[src/rtl/apb_arbiter.sv]
// rtl/apb_arbiter.sv - two-master APB arbiter with round-robin grant and access watchdog
// Registered slave-side sequencing; master completions are combinational from the slave.
module apb_arbiter #(
  parameter int APB_paddr_WIDTH = 32,
  parameter int DATA_WIDTH      = 32,
  parameter int TIMEOUT         = 255
) (
  input  logic                       clk,
  input  logic                       rts,
  input  logic [APB_paddr_WIDTH-1:0] m0_paddr,
  input  logic [DATA_WIDTH-1:0]      m0_pdata,
  input  logic                       m0_pwrite,
  input  logic [3:0]                 m0_pstb,
  input  logic                       m0_psel,
  input  logic                       m0_penable,
  output logic [DATA_WIDTH-1:0]      m0_prdata,
  output logic                       m0_pready,
  output logic                       m0_perr,
  input  logic [APB_paddr_WIDTH-1:0] m1_paddr,
  input  logic [DATA_WIDTH-1:0]      m1_pdata,
  input  logic                       m1_pwrite,
  input  logic [3:0]                 m1_pstb,
  input  logic                       m1_psel,
  input  logic                       m1_penable,
  output logic [DATA_WIDTH-1:0]      m1_prdata,
  output logic                       m1_pready,
  output logic                       m1_perr,
  output logic [APB_paddr_WIDTH-1:0] APB_paddr,
  output logic [DATA_WIDTH-1:0]      APB_pdata,
  output logic                       APB_pwrite,
  output logic [3:0]                 APB_pstb,
  output logic                       APB_psel,
  output logic                       APB_penable,
  input  logic [DATA_WIDTH-1:0]      APB_prdata,
  input  logic                       APB_pready,
  input  logic                       APB_perr,
  output logic                       owner
);

  localparam int CW = (TIMEOUT > 0) ? $clog2(TIMEOUT + 1) : 1;
  localparam logic [CW-1:0] LP_TMAX = TIMEOUT[CW-1:0];
  localparam bit LP_WD_EN = (TIMEOUT != 0);

  typedef enum logic [1:0] {S_IDLE, S_SETUP, S_ACCESS} state_t;

  state_t                       r_state;
  logic                         r_last;
  logic                         r_owner;
  logic [CW-1:0]                r_cnt;
  logic [APB_paddr_WIDTH-1:0]   r_paddr;
  logic [DATA_WIDTH-1:0]        r_pdata;
  logic                         r_pwrite;
  logic [3:0]                   r_pstb;
  logic                         r_psel;
  logic                         r_penable;

  logic                         w_access;
  logic                         w_to;
  logic                         w_done;
  logic                         w_idle_gnt;
  logic                         w_gnt;
  logic                         w_other_req;
  logic                         w_m0_hit;
  logic                         w_m1_hit;
  logic [APB_paddr_WIDTH-1:0]   w_gnt_paddr;
  logic [DATA_WIDTH-1:0]        w_gnt_pdata;
  logic                         w_gnt_pwrite;
  logic [3:0]                   w_gnt_pstb;

  assign w_access = (r_state == S_ACCESS);
  // Slave ready always wins over an expiring watchdog in the same cycle.
  assign w_to     = LP_WD_EN && w_access && !APB_pready && (r_cnt == LP_TMAX);
  assign w_done   = w_access && (APB_pready || w_to);

  assign w_idle_gnt  = (m0_psel && m1_psel) ? ~r_last : m1_psel;
  assign w_gnt       = (r_state == S_IDLE) ? w_idle_gnt : ~r_owner;
  assign w_other_req = r_owner ? m0_psel : m1_psel;

  assign w_gnt_paddr  = w_gnt ? m1_paddr  : m0_paddr;
  assign w_gnt_pdata  = w_gnt ? m1_pdata  : m0_pdata;
  assign w_gnt_pwrite = w_gnt ? m1_pwrite : m0_pwrite;
  assign w_gnt_pstb   = w_gnt ? m1_pstb   : m0_pstb;

  // A master that dropped psel after grant gets no completion; reset suppresses it too.
  assign w_m0_hit = w_done && !r_owner && m0_psel && m0_penable && !rts;
  assign w_m1_hit = w_done &&  r_owner && m1_psel && m1_penable && !rts;

  assign m0_pready = w_m0_hit;
  assign m0_perr   = w_m0_hit && (w_to || APB_perr);
  assign m0_prdata = (w_m0_hit && !w_to) ? APB_prdata : '0;
  assign m1_pready = w_m1_hit;
  assign m1_perr   = w_m1_hit && (w_to || APB_perr);
  assign m1_prdata = (w_m1_hit && !w_to) ? APB_prdata : '0;

  assign APB_paddr   = r_paddr;
  assign APB_pdata   = r_pdata;
  assign APB_pwrite  = r_pwrite;
  assign APB_pstb    = r_pstb;
  assign APB_psel    = r_psel;
  assign APB_penable = r_penable;
  assign owner       = r_owner;

  always_ff @(posedge clk) begin
    if (rts) begin
      r_state   <= S_IDLE;
      r_last    <= 1'b1;
      r_owner   <= 1'b0;
      r_cnt     <= '0;
      r_paddr   <= '0;
      r_pdata   <= '0;
      r_pwrite  <= 1'b0;
      r_pstb    <= 4'b0000;
      r_psel    <= 1'b0;
      r_penable <= 1'b0;
    end else begin
      case (r_state)
        S_IDLE: begin
          if (m0_psel || m1_psel) begin
            r_paddr   <= w_gnt_paddr;
            r_pdata   <= w_gnt_pdata;
            r_pwrite  <= w_gnt_pwrite;
            r_pstb    <= w_gnt_pstb;
            r_psel    <= 1'b1;
            r_penable <= 1'b0;
            r_owner   <= w_gnt;
            r_state   <= S_SETUP;
          end
        end
        S_SETUP: begin
          r_penable <= 1'b1;
          r_cnt     <= '0;
          r_state   <= S_ACCESS;
        end
        S_ACCESS: begin
          if (w_done) begin
            r_last <= r_owner;
            // Hand the bus straight to a waiting peer; the finisher cannot win again here.
            if (w_other_req) begin
              r_paddr   <= w_gnt_paddr;
              r_pdata   <= w_gnt_pdata;
              r_pwrite  <= w_gnt_pwrite;
              r_pstb    <= w_gnt_pstb;
              r_penable <= 1'b0;
              r_owner   <= w_gnt;
              r_state   <= S_SETUP;
            end else begin
              r_psel    <= 1'b0;
              r_penable <= 1'b0;
              r_state   <= S_IDLE;
            end
          end else if (r_cnt != LP_TMAX) begin
            r_cnt <= r_cnt + CW'(1);
          end
        end
        default: begin
          r_state   <= S_IDLE;
          r_psel    <= 1'b0;
          r_penable <= 1'b0;
        end
      endcase
    end
  end

endmodule

[config.mk]
export PLATFORM = ihp-sg13g2
export DESIGN_NAME = apb_arbiter
export DESIGN_NICKNAME = d
export VERILOG_FILES = /design/src/rtl/apb_arbiter.sv
export SDC_FILE = /design/constraint.sdc
export NUM_CORES = 1
export LEC_CHECK = 0
export BUFFER_PORTS_ARGS = -buffer_cell sg13g2_buf_2
export CAP_MARGIN = 15
export CORE_UTILIZATION = 50
export CTS_BUF_LIST = sg13g2_buf_8
export DETAILED_ROUTE_END_ITERATION = 8
export HOLD_SLACK_MARGIN = 0.08
export PLACE_DENSITY = 0.85
export SLEW_MARGIN = 20
export SYNTH_ARGS = -nofsm -noshare
export SYNTH_HDL_FRONTEND = slang
export SYNTH_SLANG_ARGS = --single-unit
[constraint.sdc]
create_clock -name clk -period 3.3 [get_ports clk]
set_clock_uncertainty 0.2 [all_clocks]
set_input_delay 0.165 -clock clk [delete_from_list [all_inputs] [get_ports clk]]
set_output_delay 0.165 -clock clk [all_outputs]
set_load 0.005 [all_outputs]
[ihp-sg13g2_excerpts/config.mk]
# Excerpt of ihp-sg13g2/config.mk
# A value set with ?= is a default, which the design's own settings replace.
export DONT_USE_CELLS += \
sg13g2_lgcp_1 \
sg13g2_sighold \
sg13g2_slgcp_1 \
sg13g2_dfrbp_2
export MIN_ROUTING_LAYER    ?= Metal2
export MAX_ROUTING_LAYER    ?= Metal5
[ihp-sg13g2_excerpts/tech.lef]
# Excerpt of ihp-sg13g2/lef/sg13g2_tech.lef
LAYER Metal1
  TYPE ROUTING ;
  DIRECTION HORIZONTAL ;
  PITCH 0.42 ;
  WIDTH 0.16 ;
END Metal1
LAYER Metal2
  TYPE ROUTING ;
  DIRECTION VERTICAL ;
  PITCH 0.48 ;
  WIDTH 0.20 ;
END Metal2
LAYER Metal3
  TYPE ROUTING ;
  DIRECTION HORIZONTAL ;
  PITCH 0.42 ;
  WIDTH 0.20 ;
END Metal3
LAYER Metal4
  TYPE ROUTING ;
  DIRECTION VERTICAL ;
  PITCH 0.48 ;
  WIDTH 0.20 ;
END Metal4
LAYER Metal5
  TYPE ROUTING ;
  DIRECTION HORIZONTAL ;
  PITCH 0.42 ;
  WIDTH 0.20 ;
END Metal5
# Excerpt of ihp-sg13g2/lef/sg13g2_stdcell.lef
SITE CoreSite
  CLASS CORE ;
  SIZE 0.48 BY 3.78 ;
END CoreSite
[ihp-sg13g2_excerpts/setRC.tcl]
# Excerpt of ihp-sg13g2/setRC.tcl
# Resistance in kohm and capacitance in pF, per um of wire. Final timing uses extracted values instead.
set_layer_rc -layer Metal2 -resistance 2.53519E-03 -capacitance 1.69121E-04
set_layer_rc -layer Metal3 -resistance 1.54329E-03 -capacitance 1.82832E-04
set_layer_rc -layer Metal4 -resistance 6.31424E-04 -capacitance 1.66454E-04
set_layer_rc -layer Metal5 -resistance 6.84051E-04 -capacitance 8.57431E-05
set_wire_rc -signal -resistance 2.07259E-03 -capacitance 1.73072E-04
set_wire_rc -clock -resistance 2.48603E-03 -capacitance 1.44812E-04
[ihp-sg13g2_excerpts/cells.lib]
/* Parts of the Liberty data used for synthesis and timing (excerpt, values as in the source). It
   holds, for a selection of cell families, the type with the most total area after synthesis of run
   1. It also covers part of the worst setup path after synthesis of run 1. Delay tables are given
   for some arcs of that path, cut to the rows and columns near its slews and loads. Of an arc's
   conditions, only those that set its delay on the path are kept. The other tables are samples, cut
   to their first index points. Everything else is left out. */
/* ihp-sg13g2/lib/sg13g2_stdcell_typ_1p20V_25C.lib */
library (sg13g2_stdcell_typ_1p20V_25C) {
  delay_model : table_lookup;
  capacitive_load_unit (1,pf);
  leakage_power_unit : "1pW";
  time_unit : "1ns";
  voltage_unit : "1V";
  input_threshold_pct_fall : 50;
  input_threshold_pct_rise : 50;
  nom_temperature : 25;
  nom_voltage : 1.2;
  output_threshold_pct_fall : 50;
  output_threshold_pct_rise : 50;
  slew_lower_threshold_pct_fall : 20;
  slew_lower_threshold_pct_rise : 20;
  slew_upper_threshold_pct_fall : 80;
  slew_upper_threshold_pct_rise : 80;
  operating_conditions (sg13g2_stdcell_typ_1p20V_25C) {
    process : 1;
    temperature : 25;
    voltage : 1.2;
  }
  power_lut_template (POWER_7x7ds1) {
    variable_1 : input_transition_time;
    variable_2 : total_output_net_capacitance;
  }
  lu_table_template (TIMING_DELAY_7x7ds1) {
    variable_1 : input_net_transition;
    variable_2 : total_output_net_capacitance;
  }
  power_lut_template (passive_POWER_7x1ds1) {
    variable_1 : input_transition_time;
  }
  cell (sg13g2_a221oi_1) {
    area : 14.5152;
    pin (Y) {
      direction : "output";
      function : "!((A1*A2)+(B1*B2)+C1)";
      timing () {
        related_pin : "A1";
        timing_sense : negative_unate;
        timing_type : combinational;
        when : "(A2 * B1 * !B2 * !C1)";
        cell_rise (TIMING_DELAY_7x7ds1) {
          index_1 ("0.0186, 0.0966, 0.174");
          index_2 ("0.001, 0.0234");
          values ( \
            "0.10679, 0.30735", \
            "0.135137, 0.3378", \
            "0.154811, 0.360753" \
          );
        }
      }
    }
    pin (A1) {
      direction : "input";
      capacitance : 0.00296655;
      rise_capacitance : 0.00294125;
      fall_capacitance : 0.00299185;
    }
    pin (A2) {
      direction : "input";
      capacitance : 0.00300247;
      rise_capacitance : 0.00305076;
      fall_capacitance : 0.00295419;
    }
    pin (B1) {
      direction : "input";
      capacitance : 0.00292453;
      rise_capacitance : 0.00291621;
      fall_capacitance : 0.00293285;
    }
    pin (B2) {
      direction : "input";
      capacitance : 0.00302059;
      rise_capacitance : 0.00308525;
      fall_capacitance : 0.00295594;
    }
    pin (C1) {
      direction : "input";
      capacitance : 0.0028559;
      rise_capacitance : 0.00293337;
      fall_capacitance : 0.00277843;
    }
  }
  cell (sg13g2_and3_1) {
    area : 12.7008;
    cell_leakage_power : 146.662;
    pin (X) {
      direction : "output";
      function : "(A*B*C)";
      timing () {
        related_pin : "A";
        timing_sense : positive_unate;
        timing_type : combinational;
        cell_rise (TIMING_DELAY_7x7ds1) {
          index_1 ("0.0186, 0.0966");
          index_2 ("0.001, 0.0234, 0.039");
          values ( \
            "0.0899004, 0.165508, 0.209471", \
            "0.1217, 0.197818, 0.242069" \
          );
        }
      }
    }
    pin (A) {
      direction : "input";
      capacitance : 0.00253572;
      rise_capacitance : 0.0025286;
      fall_capacitance : 0.00254283;
    }
    pin (B) {
      direction : "input";
      capacitance : 0.00251441;
      rise_capacitance : 0.00255653;
      fall_capacitance : 0.00247229;
    }
    pin (C) {
      direction : "input";
      capacitance : 0.00252248;
      rise_capacitance : 0.00257661;
      fall_capacitance : 0.00246835;
    }
  }
  cell (sg13g2_buf_4) {
    area : 14.5152;
    pin (X) {
      direction : "output";
      function : "A";
      timing () {
        related_pin : "A";
        timing_sense : positive_unate;
        timing_type : combinational;
        cell_fall (TIMING_DELAY_7x7ds1) {
          index_1 ("0.0186, 0.0966");
          index_2 ("0.001, 0.0936");
          values ( \
            "0.0624446, 0.126646", \
            "0.0998451, 0.165055" \
          );
        }
      }
    }
    pin (A) {
      direction : "input";
      capacitance : 0.00370215;
      rise_capacitance : 0.0038592;
      fall_capacitance : 0.00354511;
    }
  }
  cell (sg13g2_dfrbpq_1) {
    area : 48.9888;
    cell_leakage_power : 510.516;
    pin (Q) {
      direction : "output";
      function : "IQ";
      timing () {
        related_pin : "CLK";
        timing_sense : non_unate;
        timing_type : rising_edge;
        cell_rise (TIMING_DELAY_7x7ds1) {
          index_1 ("0.0186, 0.0966, 0.174");
          index_2 ("0.001, 0.0234, 0.039");
          values ( \
            "0.156312, 0.221556, 0.264872", \
            "0.193883, 0.259702, 0.303134", \
            "0.219552, 0.28525, 0.328671" \
          );
        }
      }
    }
    pin (CLK) {
      direction : "input";
      capacitance : 0.00276968;
      rise_capacitance : 0.00296935;
      fall_capacitance : 0.00253673;
      internal_power () {
        rise_power (passive_POWER_7x1ds1) {
          index_1 ("0.0186, 0.0966, 0.174");
          values ( \
            "0.0110468, 0.0106605, 0.0106869" \
          );
        }
      }
    }
    pin (D) {
      direction : "input";
      capacitance : 0.00141962;
      rise_capacitance : 0.00140953;
      fall_capacitance : 0.00142972;
    }
    pin (RESET_B) {
      direction : "input";
      capacitance : 0.00508666;
      rise_capacitance : 0.00509659;
      fall_capacitance : 0.00507838;
    }
    ff (IQ,IQN) {
      clear : "RESET_B'";
      clocked_on : "CLK";
      next_state : "D";
    }
  }
  cell (sg13g2_nand3_1) {
    area : 9.072;
    cell_leakage_power : 87.1848;
    pin (Y) {
      direction : "output";
      function : "!(A*B*C)";
      timing () {
        related_pin : "A";
        timing_sense : negative_unate;
        timing_type : combinational;
        cell_fall (TIMING_DELAY_7x7ds1) {
          index_1 ("0.0186, 0.0966");
          index_2 ("0.001, 0.0234");
          values ( \
            "0.0439296, 0.180243", \
            "0.0694206, 0.217081" \
          );
        }
      }
    }
    pin (A) {
      direction : "input";
      capacitance : 0.00287977;
      rise_capacitance : 0.00291574;
      fall_capacitance : 0.0028438;
    }
    pin (B) {
      direction : "input";
      capacitance : 0.00300949;
      rise_capacitance : 0.00311491;
      fall_capacitance : 0.00290407;
    }
    pin (C) {
      direction : "input";
      capacitance : 0.00297917;
      rise_capacitance : 0.00310025;
      fall_capacitance : 0.00285809;
    }
  }
  cell (sg13g2_nor3_2) {
    area : 16.3296;
    cell_leakage_power : 185.71;
    pin (Y) {
      direction : "output";
      function : "!(A+B+C)";
      timing () {
        related_pin : "B";
        timing_sense : negative_unate;
        timing_type : combinational;
        cell_fall (TIMING_DELAY_7x7ds1) {
          index_1 ("0.0186, 0.0966");
          index_2 ("0.001, 0.0468, 0.078");
          values ( \
            "0.0259962, 0.0790378, 0.113762", \
            "0.0530125, 0.125909, 0.163097" \
          );
        }
      }
      internal_power () {
        related_pin : "C";
        rise_power (POWER_7x7ds1) {
          index_1 ("0.0186, 0.0966, 0.174");
          index_2 ("0.001, 0.0468");
          values ( \
            "0.00614623, 0.00696937", \
            "0.00595836, 0.0064926", \
            "0.00624392, 0.00629698" \
          );
        }
      }
    }
    pin (A) {
      direction : "input";
      capacitance : 0.00575969;
      rise_capacitance : 0.00569391;
      fall_capacitance : 0.00582547;
    }
    pin (B) {
      direction : "input";
      capacitance : 0.0057518;
      rise_capacitance : 0.00575015;
      fall_capacitance : 0.00575344;
    }
    pin (C) {
      direction : "input";
      capacitance : 0.00557185;
      rise_capacitance : 0.00574315;
      fall_capacitance : 0.00540054;
    }
  }
  cell (sg13g2_o21ai_1) {
    area : 9.072;
    cell_leakage_power : 126.64;
    pin (Y) {
      direction : "output";
      function : "!((A1+A2)*B1)";
    }
    pin (A1) {
      direction : "input";
      capacitance : 0.00337155;
      rise_capacitance : 0.00346418;
      fall_capacitance : 0.00327892;
    }
    pin (A2) {
      direction : "input";
      capacitance : 0.0033406;
      rise_capacitance : 0.00352754;
      fall_capacitance : 0.00315366;
    }
    pin (B1) {
      direction : "input";
      capacitance : 0.00320963;
      rise_capacitance : 0.00329962;
      fall_capacitance : 0.00311964;
    }
  }
  cell (sg13g2_or3_1) {
    area : 12.7008;
    pin (X) {
      direction : "output";
      function : "(A+B+C)";
      timing () {
        related_pin : "C";
        timing_sense : positive_unate;
        timing_type : combinational;
        cell_fall (TIMING_DELAY_7x7ds1) {
          index_1 ("0.0966, 0.174");
          index_2 ("0.001, 0.0234");
          values ( \
            "0.141305, 0.216676", \
            "0.164365, 0.241043" \
          );
        }
      }
    }
    pin (A) {
      direction : "input";
      capacitance : 0.00259423;
      rise_capacitance : 0.00260481;
      fall_capacitance : 0.00258366;
    }
    pin (B) {
      direction : "input";
      capacitance : 0.00252763;
      rise_capacitance : 0.00256438;
      fall_capacitance : 0.00249088;
    }
    pin (C) {
      direction : "input";
      capacitance : 0.00240308;
      rise_capacitance : 0.00249939;
      fall_capacitance : 0.00230678;
    }
  }
}
The excerpt's cells in the synthesized netlist of run 1 --
Instances and area:
- dfrbpq_1 | count 82, area of all instances 4017.1 um^2
- nor3_2 | count 69, area of all instances 1126.7 um^2
- and3_1 | count 72, area of all instances 914.5 um^2
- nand3_1 | count 80, area of all instances 725.8 um^2
- o21ai_1 | count 76, area of all instances 689.5 um^2
- a221oi_1 | count 4, area of all instances 58.1 um^2
- buf_4 | count 4, area of all instances 58.1 um^2
- or3_1 | count 1, area of all instances 12.7 um^2
- types not in the excerpt (19) | count 271, area of all instances 2405.8 um^2
- all cells | count 659, area of all instances 10008.1 um^2

Worst setup path after synthesis of run 1, arc by arc --
OpenSTA, ideal clock, no wires.
Start of the path: path kind reg2reg, clock arrival at the launching flip-flop 0.0000 ns
Arcs:
- dfrbpq_1 | timing arc CLK -> Q, transitions rise -> rise, input slew 0.0000 ns, load 0.0087 pF, cell delay 0.1698 ns, arrival at the output 0.1698 ns
- buf_8 | timing arc A -> X, transitions rise -> rise, input slew 0.0467 ns, load 0.0195 pF, cell delay 0.0768 ns, arrival at the output 0.2465 ns
- nand3_1 | timing arc A -> Y, transitions rise -> fall, input slew 0.0246 ns, load 0.0110 pF, cell delay 0.1070 ns, arrival at the output 0.3535 ns
- or3_1 | timing arc C -> X, transitions fall -> fall, input slew 0.1164 ns, load 0.0036 pF, cell delay 0.1558 ns, arrival at the output 0.5093 ns
- buf_4 | timing arc A -> X, transitions fall -> fall, input slew 0.0370 ns, load 0.0171 pF, cell delay 0.0825 ns, arrival at the output 0.5918 ns
- a221oi_1 | timing arc A1 -> Y, transitions fall -> rise, input slew 0.0287 ns, load 0.0027 pF, cell delay 0.1254 ns, arrival at the output 0.7172 ns
- buf_2 | timing arc A -> X, transitions rise -> rise, input slew 0.1034 ns, load 0.0330 pF, cell delay 0.1456 ns, arrival at the output 0.8628 ns
- buf_16 | timing arc A -> X, transitions rise -> rise, input slew 0.0789 ns, load 0.0809 pF, cell delay 0.1011 ns, arrival at the output 0.9638 ns
- buf_8 | timing arc A -> X, transitions rise -> rise, input slew 0.0363 ns, load 0.0253 pF, cell delay 0.0740 ns, arrival at the output 1.0378 ns
- and3_1 | timing arc A -> X, transitions rise -> rise, input slew 0.0269 ns, load 0.0058 pF, cell delay 0.1093 ns, arrival at the output 1.1472 ns
- nor3_2 | timing arc B -> Y, transitions rise -> fall, input slew 0.0432 ns, load 0.0014 pF, cell delay 0.0351 ns, arrival at the output 1.1822 ns
At the end point: arrival 1.1822 ns, data required time 2.9693 ns, setup slack 1.7871 ns

==> results of run 1 <==
sequential cells by signal, summed over array words and instances, names as in the netlist:
name         cells
APB_paddr       32
APB_psel         1
r_cnt            8
APB_penable      1
r_state          1
APB_pdata       32
owner            1
APB_pwrite       1
r_last           1
APB_pstb         4
layout make-up:
cell class | count | area [µm²]
inverters | 6 | 32.7
tie cells | 82 | 595
clock inverters | 14 | 76.2
fillers | 742 | 3610
multi-input cells | 500 | 5190
flip-flops and latches | 82 | 4020
clock buffers | 17 | 401
repair buffers | 547 | 5820
what timing repair did:
| item | 4_1_cts | 5_1_grt |
|---|---|---|
| hold buffers | 140 | 0 |
| gates resized for setup | 0 | 0 |
| endpoints found under the hold margin | 72 | 0 |
worst min-delay path, cell delays in order, from the launching register on:
cell	delay (ps)
dfrbpq_1	190
a21oi_1	50
nor3_1	40
Yosys cell counts (6+ instances only):
cell / instances / area (µm²)
buf_2: 14 / 127
nand3_1: 80 / 726
and2_1: 67 / 608
nor3_2: 69 / 1130
nor2_1: 81 / 588
inv_1: 6 / 32.7
a21oi_1: 12 / 109
dfrbpq_1: 82 / 4020
nand2_1: 11 / 79.8
buf_8: 10 / 236
o21ai_1: 76 / 689
buf_1: 41 / 298
and3_1: 72 / 914
how the worst max path moves through the flow:
stage	endpoint	slack [ps]	start
2_1_floorplan	APB_paddr[10]$_SDFFE_PP0P_	1790	r_cnt[0]$_SDFFE_PP0P_
4_1_cts	APB_paddr[15]$_SDFFE_PP0P_	650	r_cnt[0]$_SDFFE_PP0P_
6_report	APB_paddr[9]$_SDFFE_PP0P_	520	r_cnt[0]$_SDFFE_PP0P_
3_5_place_dp	APB_paddr[9]$_SDFFE_PP0P_	1030	r_cnt[0]$_SDFFE_PP0P_
3_3_place_gp	APB_pdata[31]$_SDFFE_PP0P_	1200	APB_penable$_SDFFE_PP0P_
5_1_grt	APB_paddr[9]$_SDFFE_PP0P_	350	r_cnt[0]$_SDFFE_PP0P_
cells by family (layout without fill, tap and decap cells):
family	count (synthesis)	in the layout	synth area share, %
mux	1	1	0.181
compound gates	98	98	9.26
simple gates	401	401	42.4
buf+inv	76	584	7.96
flops	82	82	40.1
other cells	1	82	0.0725
layer usage:
metal / share of wire (%) / vias to the layer above / GRT usage, % / wire (µm)
Metal1: - / 3430 / - / -
Metal2: 51 / 3196 / 38.9 / 17800
Metal5: 0.069 / - / 0 / 24
Metal4: 8.4 / 4 / 1.99 / 2910
Metal3: 40 / 394 / 20.0 / 13900
stage by stage:
step	power [W]	area, µm²	std cells
after floorplan	0.00196	10600	740
after global placement	0.00218	13400	1077
after detailed placement	0.00220	13400	1077
after CTS	0.00308	16100	1248
after global routing	0.00325	16100	1248
final	0.00313	16100	1248
power groups by stage:
stage	sequential [W]	combinational [W]	clock (W)
floorplan	0.00155	0.000410	0
global placement	0.00156	0.000625	0
detailed placement	0.00156	0.000639	0
CTS	0.00155	0.000847	0.000682
global route	0.00156	0.000961	0.000729
finish	0.00155	0.000892	0.000685
==> impl_metrics.toml, run 1 <==
[timing]
drv_fanout = 1
hold_ws_ps = 117
finalSetupViolations = 0
finalCritPeriodShare_pct = 84.2
relSlewSlack_pct = 82.3
worst_slew_pin_slew_ps = 444
fin_ws_ps = 521
fmax_mhz = 360
maxSlewViolCount = 0
rsz0062_at_grt = "no"
fin_crit_ps = 2780
hold_viol = 0
tns_ps = 0

[logic_synthesis]
ys_types = 27
synth_warnings = 1
syn_inst = 659
syn-cell-area_um2 = 10000
synth_area_per_cell_um2 = 15.2
synthFlopType = "dfrbpq_1"
ys_seq_area_share_pct = 40.1
synth-seq-cells = 82

[global_routing]
grt_pass1_wl_um = 51500
grt_max_degree = 17
antenna_found_initial = 0
grt_pass1_vias = 6933
overflow = 0
grt_usage_pct = 14.6

[detailed_routing]
vias_per_cell = 5.63
drtAntennaViolNets = 0
drc = 0
drt_wl_total_um = 34700
drt-initial-drc-count = 546
vias = 7024
wire_per_inst_um = 27.8
first_pass_iters = 5

[pwr]
intPower_w = 0.00237
vdd_drop_max_v = 0.00296
p_per_area_nw_per_um2 = 194
switching_share_pct = 24.1
clock_power_share_pct = 21.9
combPwrFrac_pct = 28.5
p_leak_nw = 382
p_seq_share_pct = 49.6
switchingPower_w = 0.000756

[layout]
area_growth_pct = 61.1
nets = 1414
mostFrequentLayoutCell = "buf_2"
final_util_pct = 81.7
drive_gt1_share_pct = 32.3
final_cell_mix = "317 x buf_2, 140 x dlygate4sd3_1, 90 x buf_1"
antenna_cells = 0

[worst_setup_path]
worst-endpoint-required_ps = 3200
rr_worst_depth = 10
cpMaxStageDelayCell = "a221oi_1"
arrival_ps = 2680
reg2reg_to = "APB_paddr[9]$_SDFFE_PP0P_"
critPathBufInv = 5
cp.depth = 10
path_class = "reg2reg"
crit_chain = "nand3_1 -> or3_1 -> a221oi_1 -> buf_1 -> buf_1 -> buf_1 -> buf_1 -> and3_1 -> dlygate4sd3_1 -> nor3_2"
endpoint_kind = "register"
r2r_setup_slack_ps = 520
slowest_delay_ps = 410
reg2reg_from = "r_cnt[0]$_SDFFE_PP0P_"
crit_top_cell = "buf_1"
crit_family = "buffers and inverters"
startpoint_type = "register"
cp_max_fo = 8

[floorplan]
start_util_pct = 50.7
std_cell_rows = 37
die_w_um = 176
coreArea_um2 = 19700
die_h_um = 176
tapCellCount = 0
boundaryPins = 318
dieArea_um2 = 31100

[placed_design]
place_congestion = 0.587
place_ws_ps = 1030
portBuffers = 317
dp.final_hpwl_um = 23700

[hold_path]
hp-start = "r_cnt[7]$_SDFFE_PP0P_"
hold_path_depth = 2
hold-path-endpoint = "r_cnt[7]$_SDFFE_PP0P_"
hold_path_class = "reg2reg"

[run]
maxCapViolations = 0

[run_status]
status = "complete, but fails checks"
violations = "fanout limit"

[clock_tree]
htreeDepth = 4
clockBufferDepth = 2
post-cts-setup-buffers = 0
cts_buffers = 17
cts.sinks = 82
cts_tree = "built"
root_buffer = "buf_8"
insertion_delay_ps = 230
cts.clk_slew.worst_paths_ps = 30
(Power assumes the default switching activity.)
==> run 2: changes to the inputs <==
CORE_UTILIZATION = 44   (was 50)
PLACE_DENSITY = 0.79   (was 0.85)
clock period = 2.5 ns   (was 3.3 ns; I/O delays follow)
==> impl_metrics.toml, run 2 (synthesis results as in run 1) <==
[run_status]
status = "complete, but fails checks"
violations = "fanout limit"

[pwr]
p_leak_nw = 517
p_per_area_nw_per_um2 = 253
vdd_drop_max_v = 0.00380

[detailed_routing]
drt_wl_total_um = 33900
drt-initial-drc-count = 565
vias = 6839
wl_metal4_um = 2030
drc = 0
vias_per_cell = 5.43
first_pass_iters = 5
metal2Wirelength_um = 17600
metal3_length_um = 14200
wire_per_inst_um = 26.9
drtAntennaViolNets = 0

[placed_design]
place_congestion = 0.603
dp.final_hpwl_um = 24300
portBuffers = 317

[worst_setup_path]
worst-endpoint-required_ps = 2400
crit_family = "buffers and inverters"
rr_worst_depth = 9
cp.depth = 9
slowest_delay_ps = 390
path_class = "reg2reg"
cp_max_fo = 8
crit_top_cell = "buf_1"
critPathBufInv = 4
crit_chain = "nand3_1 -> or3_1 -> a221oi_1 -> buf_1 -> buf_1 -> buf_1 -> and3_1 -> dlygate4sd3_1 -> nor3_2"
endpoint_kind = "register"
arrival_ps = 2240
cpMaxStageDelayCell = "dlygate4sd3_1"
startpoint_type = "register"

[layout]
nets = 1425
antenna_cells = 0
drive_gt1_share_pct = 32.4
final_util_pct = 73.3
mostFrequentLayoutCell = "buf_2"
area_growth_pct = 62.2
final_cell_mix = "321 x buf_2, 142 x dlygate4sd3_1, 94 x buf_1"

[timing]
finalCritPeriodShare_pct = 93.5
fin_crit_ps = 2340
relSlewSlack_pct = 87.9
tns_ps = 0
finalSetupViolations = 0
worst_slew_pin_slew_ps = 305
rsz0062_at_grt = "no"
fmax_mhz = 428
drv_fanout = 1
maxSlewViolCount = 0
hold_viol = 0

[hold_path]
hold_path_depth = 2
hold_path_class = "reg2reg"

[global_routing]
grt_usage_pct = 12.8
grt_pass1_wl_um = 49900
overflow = 0
grt_pass1_vias = 6890
grt_max_degree = 17
antenna_found_initial = 0

[clock_tree]
root_buffer = "buf_8"
clockBufferDepth = 2
htreeDepth = 4
cts_buffers = 17
cts_tree = "built"
insertion_delay_ps = 230
cts.sinks = 82
cts_resized = 0
cts.clk_slew.worst_paths_ps = 30

[run]
maxCapViolations = 0

[floorplan]
tapCellCount = 0
start_util_pct = 45.2
dieArea_um2 = 34500
std_cell_rows = 39
die_h_um = 186
boundaryPins = 318
die_w_um = 186
coreArea_um2 = 22100
[run 2: cell count changes in the layout (fill, tap and decap cells not counted)]
cell           change
dlygate4sd3_1      +2
buf_1              +4
buf_4              +1
buf_2              +4
[run 2: layout make-up]
cell class,count,area (µm²)
clock buffer,17,401
timing repair buffer,558,5930
sequential,82,4020
clock inverter,14,76.2
inverter,6,32.7
tie,82,595
multi-input combinational,500,5190
fill,969,5910
[run 2: worst reg2reg max path, stage delays in order, from the launching register on]
cell and delay, ps:
dfrbpq_1 230, nand3_1 170, or3_1 240, a221oi_1 180, buf_1 210, buf_1 180, buf_1 200, and3_1 160
dlygate4sd3_1 390, nor3_2 50
[run 2: per-layer routing]
| layer | vias up | share of wire (%) | GRT usage [%] |
|---|---|---|---|
| Metal5 | - | 0 | 0 |
| Metal4 | 0 | 6.0 | 1.21 |
| Metal3 | 272 | 42 | 18.4 |
| Metal2 | 3117 | 52 | 33.4 |
| Metal1 | 3450 | - | - |
[run 2: timing repair]
| action | CTS | global route |
|---|---|---|
| hold buffers | 142 | 0 |
| setup buffers | 0 | 0 |
| hold endpoints to repair | 78 | 0 |
[run 2: path summary, 6_finish.rpt]
check,start,endpoint,slack [ps]
worst max register to register,r_cnt[0]$_SDFFE_PP0P_,APB_pdata[15]$_SDFFE_PP0P_,160
worst min-delay path,APB_pdata[1]$_SDFFE_PP0P_,APB_pdata[1]$_SDFFE_PP0P_,120
worst min register to register,APB_pdata[1]$_SDFFE_PP0P_,APB_pdata[1]$_SDFFE_PP0P_,120
worst max-delay path,r_cnt[0]$_SDFFE_PP0P_,APB_pdata[15]$_SDFFE_PP0P_,160
[run 2: through the flow]
stage / instance area (µm²) / hold slack [ps] / total power, W / cells / setup slack [ps]
final: 16200 / 122 / 0.00411 / 1259 / 163
after global routing: 16200 / 138 / 0.00429 / 1259 / 9.34
after floorplan: 10600 / 74.6 / 0.00259 / 740 / 987
after global placement: 13400 / 97.2 / 0.00290 / 1086 / 644
after detailed placement: 13400 / 98.0 / 0.00292 / 1086 / 585
after CTS: 16200 / 123 / 0.00407 / 1259 / 206
[run 2: where the power goes]
group | internal, W | switching, W
combinational | 0.000646 | 0.000533
sequential | 0.00198 | 0.0000655
clock | 0.000512 | 0.000367
total | 0.00314 | 0.000966
